$ cat config.mk
export PLATFORM = asap7
export DESIGN_NAME = reg_write_arbiter
export DESIGN_NICKNAME = d
export VERILOG_FILES = /design/src/rtl/reg_write_arbiter.sv
export SDC_FILE = /design/constraint.sdc
export NUM_CORES = 1
export LEC_CHECK = 0
export BUFFER_PORTS_ARGS = -buffer_cell BUFx2_ASAP7_75t_R
export CORE_AREA = 3 3 9.2 9.4
export CORNER = BC
export CTS_BUF_LIST = BUFx16f_ASAP7_75t_R
export DETAILED_ROUTE_END_ITERATION = 6
export DIE_AREA = 0 0 12.2 12.4
export PLACE_DENSITY = 0.78
export SETUP_SLACK_MARGIN = 10.0
export SLEW_MARGIN = 20
export SYNTH_ARGS = -nofsm -noshare
export SYNTH_HDL_FRONTEND = slang
export SYNTH_SLANG_ARGS = --single-unit
$ cat constraint.sdc
# times in ps, capacitances in fF
create_clock -name clk -period 230 [get_ports clk]
set_input_delay 23 -clock clk [delete_from_list [all_inputs] [get_ports clk]]
set_output_delay 23 -clock clk [all_outputs]
set_load 1 [all_outputs]
$ cat src/rtl/reg_write_arbiter.sv
// reg_write_arbiter: round-robin arbiter for the register bank write port with clear sweep and sticky select error
module reg_write_arbiter #(
  parameter int DATA_WIDTH = 8,
  parameter int NUM_REG = 6,
  parameter int NUM_REQ = 3,
  localparam int SEL_W = $clog2(NUM_REG),
  localparam int IDX_W = $clog2(NUM_REQ)
) (
  input  logic                          clk,
  input  logic                          rst,
  input  logic [NUM_REQ-1:0]            i_req_valid,
  input  logic [NUM_REQ*SEL_W-1:0]      i_req_select,
  input  logic [NUM_REQ*DATA_WIDTH-1:0] i_req_data,
  output logic [NUM_REQ-1:0]            o_req_ready,
  input  logic                          i_clear,
  input  logic                          i_err_clear,
  output logic                          o_write_enable,
  output logic [SEL_W-1:0]              o_write_select,
  output logic [DATA_WIDTH-1:0]         o_write_data,
  output logic                          o_busy,
  output logic                          o_err,
  output logic [IDX_W-1:0]              o_err_src
);
  localparam logic [SEL_W:0] NREG = (SEL_W+1)'(NUM_REG);
  localparam logic [SEL_W-1:0] LAST_SEL = SEL_W'(NUM_REG - 1);
  localparam logic [IDX_W-1:0] LAST_IDX = IDX_W'(NUM_REQ - 1);
  typedef enum logic {IDLE, CLEAR} state_t;
  state_t state, state_nx;
  logic [IDX_W-1:0] ptr, win;
  logic [SEL_W-1:0] cnt, cnt_nx, sel_w;
  logic [DATA_WIDTH-1:0] data_w;
  logic grant, bad, sweep, last;
  assign sweep = state == CLEAR;
  assign last = cnt == LAST_SEL;
  assign o_busy = sweep;
  assign bad = grant && ({1'b0, sel_w} >= NREG);
  // winner is the valid requester at the smallest rotated distance from the pointer
  always_comb begin
    int best, d;
    best = NUM_REQ;
    d = 0;
    win = '0;
    sel_w = '0;
    data_w = '0;
    for (int i = 0; i < NUM_REQ; i++) begin
      d = i - int'(ptr);
      d = d < 0 ? d + NUM_REQ : d;
      if (i_req_valid[i] && d < best) begin
        best = d;
        win = IDX_W'(i);
      end
    end
    grant = !rst && state == IDLE && !i_clear && best < NUM_REQ;
    for (int i = 0; i < NUM_REQ; i++) begin
      o_req_ready[i] = grant && win == IDX_W'(i);
      if (win == IDX_W'(i)) begin
        sel_w = i_req_select[i*SEL_W +: SEL_W];
        data_w = i_req_data[i*DATA_WIDTH +: DATA_WIDTH];
      end
    end
  end
  always_comb begin
    state_nx = state;
    cnt_nx = cnt;
    if (state == IDLE) state_nx = i_clear ? CLEAR : IDLE;
    else begin
      state_nx = last ? IDLE : CLEAR;
      cnt_nx = last ? '0 : cnt + 1'b1;
    end
  end
  always_ff @(posedge clk) begin
    if (rst) begin
      state <= IDLE;
      cnt <= '0;
      ptr <= '0;
      o_write_enable <= 1'b0;
      o_write_select <= '0;
      o_write_data <= '0;
      o_err <= 1'b0;
      o_err_src <= '0;
    end else begin
      state <= state_nx;
      cnt <= cnt_nx;
      if (grant) ptr <= win == LAST_IDX ? '0 : win + 1'b1;
      o_write_enable <= sweep || (grant && !bad);
      if (sweep) begin
        o_write_select <= cnt;
        o_write_data <= '0;
      end else if (grant && !bad) begin
        o_write_select <= sel_w;
        o_write_data <= data_w;
      end
      // a fresh error outranks a simultaneous error clear
      if (bad) begin
        o_err <= 1'b1;
        if (!o_err || i_err_clear) o_err_src <= win;
      end else if (i_err_clear) o_err <= 1'b0;
    end
  end
endmodule

Word-level counts from Yosys, hierarchy flattened

Cells that the tools add are included.

Register bits: 21
Input bits: 40
Output and inout bits: 19
Logic and storage cells: 73

$add $sub $neg: 8
Order comparisons: 8
Equal/unequal tests: 3
Mux-type cells: 23
Bitwise operators: 1
Reduce and logical (&&, ||, !) cells: 22

Operators by type and width:

| kind                  | count |
|---|---|
| $mux W32              | 6 |
| $lt A32 B3 Y1 const B | 2 |
| $lt A32 B32 Y1        | 2 |
| $mux W8               | 3 |
| $mux W3               | 6 |
| $add A3 B3 Y4 const B | 3 |
| $logic_and A1 B1 Y1   | 11 |
| $lt A3 B1 Y1 const B  | 3 |
| $mux W1               | 6 |
| $sub A1 B2 Y3 const A | 2 |
| $logic_not A1 Y1      | 4 |
| $mux W2               | 2 |
| $reduce_bool A2 Y1    | 2 |
| $add A3 B1 Y3 const B | 1 |
| $eq A3 B3 Y1 const B  | 1 |
| $ge A3 B3 Y1 const B  | 1 |
| $sub A2 B2 Y3 const A | 1 |
| $add A2 B1 Y2 const B | 1 |
| $eq A2 B1 Y1 const B  | 1 |
| $eq A2 B2 Y1 const B  | 1 |
| $logic_not A2 Y1      | 1 |
| $logic_or A1 B1 Y1    | 2 |
| $reduce_and A2 Y1     | 1 |
| $reduce_or A2 Y1      | 1 |
| $not A1 Y1            | 1 |

Depth between registers and ports, before layout

Gate-level depths: netlist of run 1.

Word-level depth: 22
Depth in mapped cells: 8
Gate-level depth less buffers: 6

Worst setup path after synthesis of run 1

OpenSTA, ideal clock, no wires.

Path type: register -> register
Start: reg ptr[0]
End: reg o_write_data[0]
Library setup time: 10.1 ps
Arrival time: 199.6 ps
Slack: 20.3 ps
Stages on the path, launching flop included: 8
Path buffers: 1
Cells stage by stage: DFFHQNx1 -> INVx2 -> OR3x1 -> AO32x1 -> OR4x2 -> BUFx6f -> AO21x1 -> OA211x2

Word-level cells in the longest chain between the ends: 20
Elaborated cells on any way between the ends: 38
Those cells by class: add/sub (6); order compare (8); eq/ne (2); mux (14); reduce/logical (8)

Ends and longest elaborated chain:

| what                                                                   | RTL line | RTL |
|---|---|---|
| start: declaration                                                     | 29       | `logic [IDX_W-1:0] ptr, win;` |
| start signal: assignment                                               | 84       | `if (grant) ptr <= win == LAST_IDX ? '0 : win + 1'b1;` |
| parallel branches: the longest is 20 deep, another holds $lt A32 B3 Y1 | n/a      |  |
| end signal: assignment                                                 | 91       | `o_write_data <= data_w;` |
| end: declaration                                                       | 19       | `output logic [DATA_WIDTH-1:0] o_write_data,` |

Parallel ways; which one is timed is not known.
A chain may end at the register's enable or synchronous reset.

Worst setup path after layout of run 1

Start: reg ptr[0]
End: reg o_write_data[5]

The elaborated chain is that of the path after synthesis.

==> results of run 1 <==
cell type report:
| type | count | area, um2 |
|---|---|---|
| clock buffers | 4 | 1.28 |
| fillers | 202 | 12.2 |
| inverters | 25 | 1.21 |
| multi-input cells | 87 | 9.59 |
| flip-flops and latches | 21 | 6.14 |
| well taps | 44 | 1.28 |
| repair buffers | 64 | 4.81 |
cells in the mapped netlist (2+ instances only):
cell type             instances  area, um2
OA21x2_ASAP7_75t_R            8      0.816
AND2x2_ASAP7_75t_R           11      0.962
OR3x1_ASAP7_75t_R             2      0.175
OA211x2_ASAP7_75t_R          14       1.63
BUFx2_ASAP7_75t_R             5      0.365
INVx1_ASAP7_75t_R            21      0.919
NOR2x1_ASAP7_75t_R            7      0.612
AO21x1_ASAP7_75t_R           13       1.14
BUFx6f_ASAP7_75t_R            3      0.437
AO32x1_ASAP7_75t_R            6      0.700
NAND2x1_ASAP7_75t_R           4      0.350
DFFHQNx1_ASAP7_75t_R         21       6.12
OR4x2_ASAP7_75t_R             2      0.233
AND3x1_ASAP7_75t_R            3      0.262
AO222x2_ASAP7_75t_R           9       1.57
INVx2_ASAP7_75t_R             3      0.175
AO22x1_ASAP7_75t_R            2      0.262
sequential cells by signal (all words and copies together) (netlist names):
name	cells
o_err_src	2
cnt	3
o_write_data	8
ptr	2
o_err	1
o_write_select	3
o_busy	1
o_write_enable	1
metal layers:
metal | vias up | global-route usage [%] | part of all wire [%] | wire, um
M1 | 635 | - | - | -
M2 | 850 | 7.94 | 35 | 192
M3 | 114 | 7.01 | 37 | 202
M4 | 30 | 3.43 | 16 | 89
M5 | 0 | 3.08 | 12 | 63
M6 | 0 | 0 | 0 | 0
M7 | - | 0 | 0 | 0
logic make-up (layout without fill, tap and decap cells):
family          after synthesis  after routing
compound gates               54             54
xor+xnor                      1              1
buf+inv                      33             93
flops                        21             21
simple gates                 32             32
timing repair:
item,4_1_cts,5_1_grt
gates resized for setup,0,4
hold endpoints to repair,0,0
setup endpoints to repair,0,10
setup buffers,0,1
how the worst max path moves through the flow:
| stage | end | start | slack, ps | depth (start not counted) |
|---|---|---|---|---|
| 2_1_floorplan | o_write_data[0] | ptr[0] | 20 | 7 |
| 3_3_place_gp | o_write_data[1] | ptr[0] | 12 | 7 |
| 3_5_place_dp | o_write_data[1] | ptr[0] | 8 | 7 |
| 4_1_cts | o_write_data[5] | ptr[0] | 11 | 7 |
| 5_1_grt | o_write_data[1] | ptr[0] | 10 | 7 |
| 6_report | o_write_data[5] | ptr[0] | 15 | 7 |
power by group through the flow:
| stage | registers, uW | clock network, uW | logic (uW) |
|---|---|---|---|
| after floorplan | 158 | 0 | 61.5 |
| after global placement | 159 | 0 | 87.8 |
| after detailed placement | 159 | 0 | 88.6 |
| after CTS | 156 | 218 | 89.3 |
| after global routing | 156 | 222 | 94.2 |
| final | 156 | 217 | 89.7 |
per-stage QoR:
step	hold slack (ps)	utilization (%)	instance area [um2]	setup slack, ps
2_1_floorplan	19.3	-	17.7	20.3
3_3_place_gp	36.6	62.5	22.9	11.9
3_5_place_dp	36.7	62.5	22.9	7.70
4_1_cts	5.60	66.0	24.1	10.8
5_1_grt	5.72	66.5	24.3	9.61
6_report	6.00	66.5	24.3	14.6
==> results.yml, run 1 <==
cts:
  clock_insertion_delay_at_the_later_pin_of_the_skew_report_ps: 29
  cts-buffers-inserted: 3
  cts_root_buf: "BUFx16f_ASAP7_75t_R"
  clk_pin_slew_worst_paths_ps: 9
  cts_max_path_buffers: 2
  cts_hold_repair.buffers: 0
  clock_tree_from_tritoncts: "built"
  clkSinkCount: 21
  cts.htree.levels: 1
pwr:
  combPwrFrac_pct: 19.4
  clockPowerShare_pct: 47.0
  p_total_uw: 462
  power.net_switching_uw: 103
  power.leakage_uw: 0.0154
  internal_power_uw: 359
  sw_frac_of_total_pct: 22.3
  sequentialPowerShare_pct: 33.6
  powerDensity_nw_per_um2: 19000
  peak_vdd_ir_uv: 7970
final_layout:
  synthToLayoutAreaGrowth_pct: 37.3
  layout.cells.most_common_list: "58 x BUFx2_ASAP7_75t_R, 21 x INVx1_ASAP7_75t_R, 20 x DFFHQNx1_ASAP7_75t_R"
  instances_no_fill: 245
  finalNetCount: 242
  n_antenna_cell: 0
  final_common_cell: "BUFx2_ASAP7_75t_R"
  fraction_of_layout_cells_with_a_size_suffix_above_1_pct: 60.2
drt:
  antenna_left: 0
  routed_wire_length_per_instance_um: 2.23
  detailedRoute.firstPassIterationCount: 2
  remaining_routing_drc_violations: 0
  avgViaCountPerCell: 6.65
  routed-via-count: 1629
  drt_iter0_drc: 33
  drt_wl_total_um: 547
placement:
  place_inst: 240
  place.gp.congestion: 0.531
  hpwlAfterDp_um: 463
  port_buffers: 58
worst_setup_path:
  r2r-start: "ptr[0]"
  regToRegEndpoint: "o_write_data[5]"
  critical_path.cell_chain: "AO21x1 > AOI221x1 > AND2x2 > OR4x2 > BUFx4f > AO21x1 > OA211x2"
  ff2ff_path_depth: 7
  cp-end-kind: "flip-flop"
  critPathSlowestCell: "DFFHQNx2_ASAP7_75t_R"
  worst-r2r-setup-slack_ps: 15
  timing.critical_path.from_type: "flip-flop"
  worstPathBufferInverterCount: 1
  critPathMostFrequentCell: "AO21x1_ASAP7_75t_R"
  worstSetupPathType: "flip-flop to flip-flop"
  critPathMaxStageDelay_ps: 50
  cp_data_required_time_ps: 255
  highest_net_fanout_along_the_worst_path: 11
  cp_top_family: "compound AO/OA/AOI/OAI gates"
  critical_path_arrival_ps: 240
worst_hold_path:
  hold_path_end: "o_busy"
  hold_path_depth: 2
  worst_hold_check_path_type: "primary input to flip-flop"
  min-delay-start: "rst"
global_route:
  first_pass_grt_wire_length_um: 811
  grt_pass1_vias: 1568
  grtUsageTotal_pct: 4.29
  grt_max_degree: 14
  global_route.overflow_total: 0
floorplanning:
  io_pins: 59
  rows: 22
  die_w_um: 12.2
  die_area_um2: 151
  core_region_area_um2: 36.6
  die_height_um: 12.4
  initial_core_utilization_pct: 48.4
synthesis:
  synth_xor_xnor_area_share_pct: 0.905
  ys_ff_latch: 21
  synthesis.nets: 181
  combinational_family_with_the_most_area_after_synthesis: "compound AO/OA/AOI/OAI gates"
  mappedNetlistArea_um2: 17.7
  synth-main-ff-cell: "DFFHQNx1_ASAP7_75t_R"
  synth.yosys.warnings: 1
  synth.distinct_cells: 24
  synth-adder-area-share_pct: 0
  synthArstFlopShare_pct: 0
  synth_seq_area_share_pct: 34.6
  synth_compound_area_share_pct: 36.5
  syn_area_per_cell_um2: 0.126
  synth_cells: 141
  synth-simple-area-share_pct: 16.6
sta:
  worst_pin_slew_ps: 55.5
  maxClockFrequency_mhz: 4640
  rsz0062_at_grt: "no"
  timing.slew.headroom_pct: 82.7
  hold_viol: 0
  setup-violations-final: 0
  fin_skew_ps: 1.14
  final_period_minus_worst_setup_slack_ps: 215
  part_of_the_cycle_the_worst_path_needs_pct: 93.6
  timing.final.max_slew_violations: 0
  final.setup.tns_ps: 0
outcome:
  status: "finished clean"
flow_run:
  drv_cap: 0
No activity file was read; power rests on OpenSTA's default activity.
==> run 2: changes to the inputs <==
--- a/config.mk
+++ b/config.mk
@@ -5,13 +5,13 @@
 export SDC_FILE = /design/constraint.sdc
 export NUM_CORES = 1
 export LEC_CHECK = 0
+export ABC_AREA = 1
 export BUFFER_PORTS_ARGS = -buffer_cell BUFx2_ASAP7_75t_R
-export CORE_AREA = 3 3 9.2 9.4
+export CORE_AREA = 3 3 11.3 11.5
 export CORNER = BC
 export CTS_BUF_LIST = BUFx16f_ASAP7_75t_R
 export DETAILED_ROUTE_END_ITERATION = 6
-export DIE_AREA = 0 0 12.2 12.4
-export PLACE_DENSITY = 0.78
+export DIE_AREA = 0 0 14.3 14.5
 export SETUP_SLACK_MARGIN = 10.0
 export SLEW_MARGIN = 20
 export SYNTH_ARGS = -nofsm -noshare
==> constraint.sdc (replaced) <==
# times in ps, capacitances in fF
create_clock -name clk -period 230 [get_ports clk]
set_input_delay 34.5 -clock clk [delete_from_list [all_inputs] [get_ports clk]]
set_output_delay 34.5 -clock clk [all_outputs]
set_load 1 [all_outputs]
==> run 2 against run 1 <==
  * Clock power is 20% lower
  * Hold slack improved by 15 ps
  * Power fell by 7.3%
  * Synthesized cell count increased by 23%
  * Critical path type is now flip-flop to output pin
  * Critical path depth rose by 1
  * Die area up 37%
  * Clock skew is 0.56 ps higher
  * Maximum frequency grew 3.3%
  * Count of clock-buffer cells in the layout shrank 1
  * Sequential power shrank 3%
  * Sequential cell count unchanged
  * Sequential share of layout area down 3.1 points
==> results.yml, run 2 <==
synthesis:
  commonest_cells_in_the_synthesized_netlist: "35 x INVx1_ASAP7_75t_R, 34 x NOR2x1_ASAP7_75t_R, 21 x DFFHQNx1_ASAP7_75t_R"
  synth.yosys.warnings: 1
  synthesis.nets: 214
  synth_seq_area_share_pct: 30.8
  largest_cells_by_area_after_synthesis: "DFFHQNx1_ASAP7_75t_R 31%, NOR2x1_ASAP7_75t_R 15%, INVx1_ASAP7_75t_R 7.7%"
  synthArstFlopShare_pct: 0
  synthMostInstantiatedCell: "INVx1_ASAP7_75t_R"
  synthDominantAreaCellType: "DFFHQNx1_ASAP7_75t_R"
  synth.distinct_cells: 23
  synth-main-ff-cell: "DFFHQNx1_ASAP7_75t_R"
  ys_ff_latch: 21
  synth_largest_type_area_fraction_pct: 30.8
  mappedNetlistArea_um2: 19.9
  synth_cells: 174
  syn_area_per_cell_um2: 0.114
sta:
  part_of_the_cycle_the_worst_path_needs_pct: 90.6
  setup-violations-final: 0
  final.setup.tns_ps: 0
  hold_viol: 0
  fin_skew_ps: 1.71
  timing.slew.headroom_pct: 84.1
  timing.final.max_slew_violations: 0
  worst_pin_slew_ps: 50.9
  rsz0062_at_grt: "no"
  maxClockFrequency_mhz: 4800
  final.hold.worst_slack_ps: 21.5
  final_period_minus_worst_setup_slack_ps: 208
drt:
  drt_wl_total_um: 562
  routed_wire_length_per_instance_um: 1.84
  antenna_left: 0
  routed-via-count: 1619
  drt_iter0_drc: 11
  remaining_routing_drc_violations: 0
  detailedRoute.firstPassIterationCount: 4
  avgViaCountPerCell: 5.31
worst_setup_path:
  crit_path_start: "o_busy"
  critPathSlowestCell: "DFFHQNx1_ASAP7_75t_R"
  cp_data_required_time_ps: 196
  timing.critical_path.from_type: "flip-flop"
  cp_top_family: "simple AND/OR/NAND/NOR gates"
  critical_path_arrival_ps: 174
  cp-end-kind: "output pin"
  worstSetupPathType: "flip-flop to output pin"
  critPathMaxStageDelay_ps: 39
  worstPathBufferInverterCount: 4
  highest_net_fanout_along_the_worst_path: 4
  critical_path.cell_chain: "INVx2 > NOR2x1 > NAND2x1 > NOR2x2 > BUFx3 > NAND2x1 > INVx1 > BUFx2"
  r2r-start: "ptr[1]"
  critPathMostFrequentCell: "NAND2x1_ASAP7_75t_R"
cts:
  clkSinkCount: 21
  clk_pin_slew_worst_paths_ps: 8
  cts-buffers-inserted: 3
  cts.htree.levels: 1
  clock_insertion_delay_at_the_later_pin_of_the_skew_report_ps: 29
  cts_max_path_buffers: 2
  clock_tree_from_tritoncts: "built"
  cts_root_buf: "BUFx16f_ASAP7_75t_R"
final_layout:
  register_name_with_the_most_flops: "o_write_data"
  finalNetCount: 286
  final_common_cell: "BUFx2_ASAP7_75t_R"
  biggestRegsByFlops: "o_write_data: 8 flops, cnt: 3 flops, o_write_select: 3 flops"
  largest_register_ffs: 8
  synthToLayoutAreaGrowth_pct: 39.6
  layout.cells.most_common_list: "58 x BUFx2_ASAP7_75t_R, 35 x INVx1_ASAP7_75t_R, 33 x NOR2x1_ASAP7_75t_R"
  n_antenna_cell: 0
  fraction_of_layout_cells_with_a_size_suffix_above_1_pct: 37.1
global_route:
  grt_pass1_vias: 1604
  first_pass_grt_wire_length_um: 853
  grtUsageTotal_pct: 3.28
  global_route.overflow_total: 0
  grt_max_degree: 18
floorplanning:
  core_region_area_um2: 66.9
  rows: 30
  die_w_um: 14.3
  die_area_um2: 207
  die_height_um: 14.5
  io_pins: 59
  initial_core_utilization_pct: 29.7
pwr:
  peak_vdd_ir_uv: 5510
  power.leakage_uw: 0.0161
  powerDensity_nw_per_um2: 15500
worst_hold_path:
  min-delay-start: "rst"
  worst_hold_check_path_type: "primary input to flip-flop"
flow_run:
  drv_cap: 0
placement:
  port_buffers: 58
  place.gp.congestion: 0.500
  hpwlAfterDp_um: 485
outcome:
  status: "finished clean"
==> run 2: report_power, final <==
| group | leakage, uW | switching (uW) | internal (uW) |
|---|---|---|---|
| logic | 0.0116 | 55.7 | 47.0 |
| registers | 0.00348 | 4.01 | 148 |
| clock network | 0.000995 | 53.5 | 120 |
| total | 0.0161 | 113 | 315 |
==> run 2: cell families after synthesis <==
kind of cell | synth area share [%]
buffers and inverters | 10.7
AO/OA/AOI/OAI | 28.4
flip-flops | 30.8
AND/OR/NAND/NOR | 30.0
==> run 2: routing by layer <==
layer / vias up / routed length (um) / part of all wire, % / GRT usage [%]
M3: 79 / 212 / 38 / 5.25
M4: 36 / 63 / 11 / 2.39
M5: 0 / 64 / 11 / 2.23
M7: - / 0 / 0 / 0
M6: 0 / 0 / 0 / 0
M2: 805 / 221 / 39 / 6.49
M1: 699 / - / - / -
==> run 2: cell type report <==
type	instances	area [um2]
Timing Repair Buffer	72	5.51
Clock inverter	1	0.0437
Clock buffer	3	0.962
Tap cell	60	1.75
Multi-Input combinational cell	111	11.7
Inverter	37	1.66
Sequential cell	21	6.14
Fill cell	371	39.2
==> run 2: path summary, 6_finish.rpt <==
check / to / slack [ps] / cells after the start
min reg2reg: o_write_select[2] / 38 / 1
min: o_write_select[0] / 21 / 2
max: o_req_ready[1] / 22 / 8
max reg2reg: o_err_src[1] / 22 / 10
==> run 2: per-stage QoR <==
stage	instance area, um2	total power (uW)	cells	util, %	worst slack (ps)
floorplan	19.9	224	174	-	14.8
global placement	26.0	255	294	38.9	16.7
detailed placement	26.0	255	294	38.9	13.9
CTS	27.1	429	299	40.5	13.8
global route	27.7	442	305	41.4	10.3
finish	27.7	429	305	41.4	21.6
==> run 2: what timing repair did <==
| action | in CTS | in global routing |
|---|---|---|
| setup endpoints to repair | 2 | 12 |
| resized for setup | 0 | 3 |
| pin swaps | 0 | 2 |
| setup buffers | 1 | 6 |
| hold buffers | 0 | 0 |
==> run 3: changes to the inputs <==
--- a/config.mk
+++ b/config.mk
@@ -12,7 +12,9 @@
 export CTS_BUF_LIST = BUFx16f_ASAP7_75t_R
 export DETAILED_ROUTE_END_ITERATION = 6
 export DIE_AREA = 0 0 14.3 14.5
+export RECOVER_POWER = 100
 export SETUP_SLACK_MARGIN = 10.0
+export SKIP_CTS_REPAIR_TIMING = 1
 export SLEW_MARGIN = 20
 export SYNTH_ARGS = -nofsm -noshare
 export SYNTH_HDL_FRONTEND = slang
==> run 3 against run 2 <==
  * Combinational power is essentially flat
  * Global-route usage barely moved
  * Clock skew grew 0.15 ps
  * Hold slack better by 1.2 ps
  * Sequential power barely moved
  * Sequential share of layout area shrank 0.17 points
  * Critical path type unchanged
  * Largest power group unchanged
==> results.yml, run 3 (synthesized netlist as in run 2, its figures left out) <==
final_layout:
  finish.instance_area_um2: 27.9
  largest_register_ffs: 8
  finalNetCount: 288
  register_name_with_the_most_flops: "o_write_data"
  fraction_of_layout_cells_with_a_size_suffix_above_1_pct: 36.8
  layout.cells.most_common_list: "61 x BUFx2_ASAP7_75t_R, 37 x INVx1_ASAP7_75t_R, 32 x NOR2x1_ASAP7_75t_R"
  post-route-util_pct: 41.7
  synthToLayoutAreaGrowth_pct: 40.4
  biggestRegsByFlops: "o_write_data: 8 flops, cnt: 3 flops, o_write_select: 3 flops"
  final_common_cell: "BUFx2_ASAP7_75t_R"
  final.fill_count: 372
  n_antenna_cell: 0
pwr:
  powerDensity_nw_per_um2: 15400
  combPwrFrac_pct: 24.1
  sw_frac_of_total_pct: 26.5
  p_total_uw: 430
  internal_power_uw: 316
  clockPowerShare_pct: 40.5
  power.leakage_uw: 0.0161
  peak_vdd_ir_uv: 5520
  power.net_switching_uw: 114
  sequentialPowerShare_pct: 35.4
worst_setup_path:
  r2r-start: "ptr[1]"
  critical_path_arrival_ps: 178
  worst-r2r-setup-slack_ps: 19
  critPathSlowestCell: "DFFHQNx1_ASAP7_75t_R"
  worstPathBufferInverterCount: 4
  timing.critical_path.from_type: "flip-flop"
  critical_path.cell_chain: "INVx1 > NOR2x2 > NAND2x1 > NOR2x2 > BUFx3 > NAND2x1 > INVx1 > BUFx2"
  regToRegEndpoint: "o_write_data[1]"
  cp_num_cells: 8
  cp-end-kind: "output pin"
  cp-endpoint: "o_req_ready[1]"
  crit_path_start: "o_busy"
  cp_data_required_time_ps: 196
  cp_top_family: "buffers and inverters"
  critPathMaxStageDelay_ps: 36
  ff2ff_path_depth: 10
  worstSetupPathType: "flip-flop to output pin"
  highest_net_fanout_along_the_worst_path: 4
cts:
  clock_tree_from_tritoncts: "built"
  cts.htree.levels: 1
  cts_root_buf: "BUFx16f_ASAP7_75t_R"
  clkSinkCount: 21
  cts-buffers-inserted: 3
  clock_insertion_delay_at_the_later_pin_of_the_skew_report_ps: 29
  clk_pin_slew_worst_paths_ps: 8
  cts_max_path_buffers: 2
sta:
  part_of_the_cycle_the_worst_path_needs_pct: 92.3
  worst_pin_slew_ps: 51.0
  timing.final.max_slew_violations: 0
  final_period_minus_worst_setup_slack_ps: 212
  final.setup.tns_ps: 0
  rsz0062_at_grt: "no"
  timing.slew.headroom_pct: 84.0
  fin_skew_ps: 1.86
  setup-violations-final: 0
  hold_viol: 0
  maxClockFrequency_mhz: 4710
  final.hold.worst_slack_ps: 22.6
floorplanning:
  rows: 30
  io_pins: 59
  core_region_area_um2: 66.9
  die_height_um: 14.5
  initial_core_utilization_pct: 29.7
  die_area_um2: 207
  die_w_um: 14.3
global_route:
  first_pass_grt_wire_length_um: 851
  grtUsageTotal_pct: 3.27
  grt_max_degree: 18
  grt_pass1_vias: 1604
  global_route.overflow_total: 0
placement:
  hpwlAfterDp_um: 485
  place.gp.congestion: 0.500
  placedInstanceArea_um2: 26.0
  port_buffers: 58
drt:
  avgViaCountPerCell: 5.32
  antenna_left: 0
  drt_wl_total_um: 565
  remaining_routing_drc_violations: 0
  routed-via-count: 1633
  drt_iter0_drc: 11
  detailedRoute.firstPassIterationCount: 4
  routed_wire_length_per_instance_um: 1.84
flow_run:
  drv_cap: 0
worst_hold_path:
  worst_hold_check_path_type: "primary input to flip-flop"
outcome:
  status: "finished clean"
run 3: layout make-up:
class / count / area [um2] / share of cell area, %
clock buffers: 3 / 0.962 / 3.45
repair buffers: 74 / 5.64 / 20.2
inverters: 37 / 1.63 / 5.86
flip-flops and latches: 21 / 6.12 / 22.0
multi-input cells: 111 / 11.7 / 42.1
clock inverters: 1 / 0.0437 / 0.157
well taps: 60 / 1.75 / 6.28
run 3: per-layer routing:
layer	wire [um]	up-vias	track usage (%)	share of wire, %
M7	0	-	0	0
M4	61	36	2.39	11
M3	214	75	5.25	38
M6	0	0	0	0
M2	224	819	6.44	40
M5	64	0	2.23	11
M1	-	703	-	-
run 3: per-stage QoR:
stage | cells | setup WS [ps]
6_report | 307 | 17.6
5_1_grt | 307 | 5.22
4_1_cts | 298 | 3.33
3_5_place_dp | 294 | 13.9
3_3_place_gp | 294 | 16.7
2_1_floorplan | 174 | 14.8
run 3: power groups by stage:
stage / clock network [uW] / logic, uW / registers (uW)
after floorplan: 0 / 68.4 / 155
after global placement: 0 / 99.2 / 156
after detailed placement: 0 / 99.4 / 156
after CTS: 176 / 99.8 / 152
after global routing: 180 / 110 / 152
final: 174 / 104 / 152
run 3: how the worst min path moves through the flow:
stage	cells past startpoint	endpoint	startpoint
finish	2	o_write_select[0]	rst
detailed placement	1	o_write_select[2]	o_write_select[2]
floorplan	1	o_write_select[2]	o_write_select[2]
CTS	2	o_write_select[0]	rst
global placement	1	o_write_select[2]	o_write_select[2]
global route	2	o_write_select[1]	rst
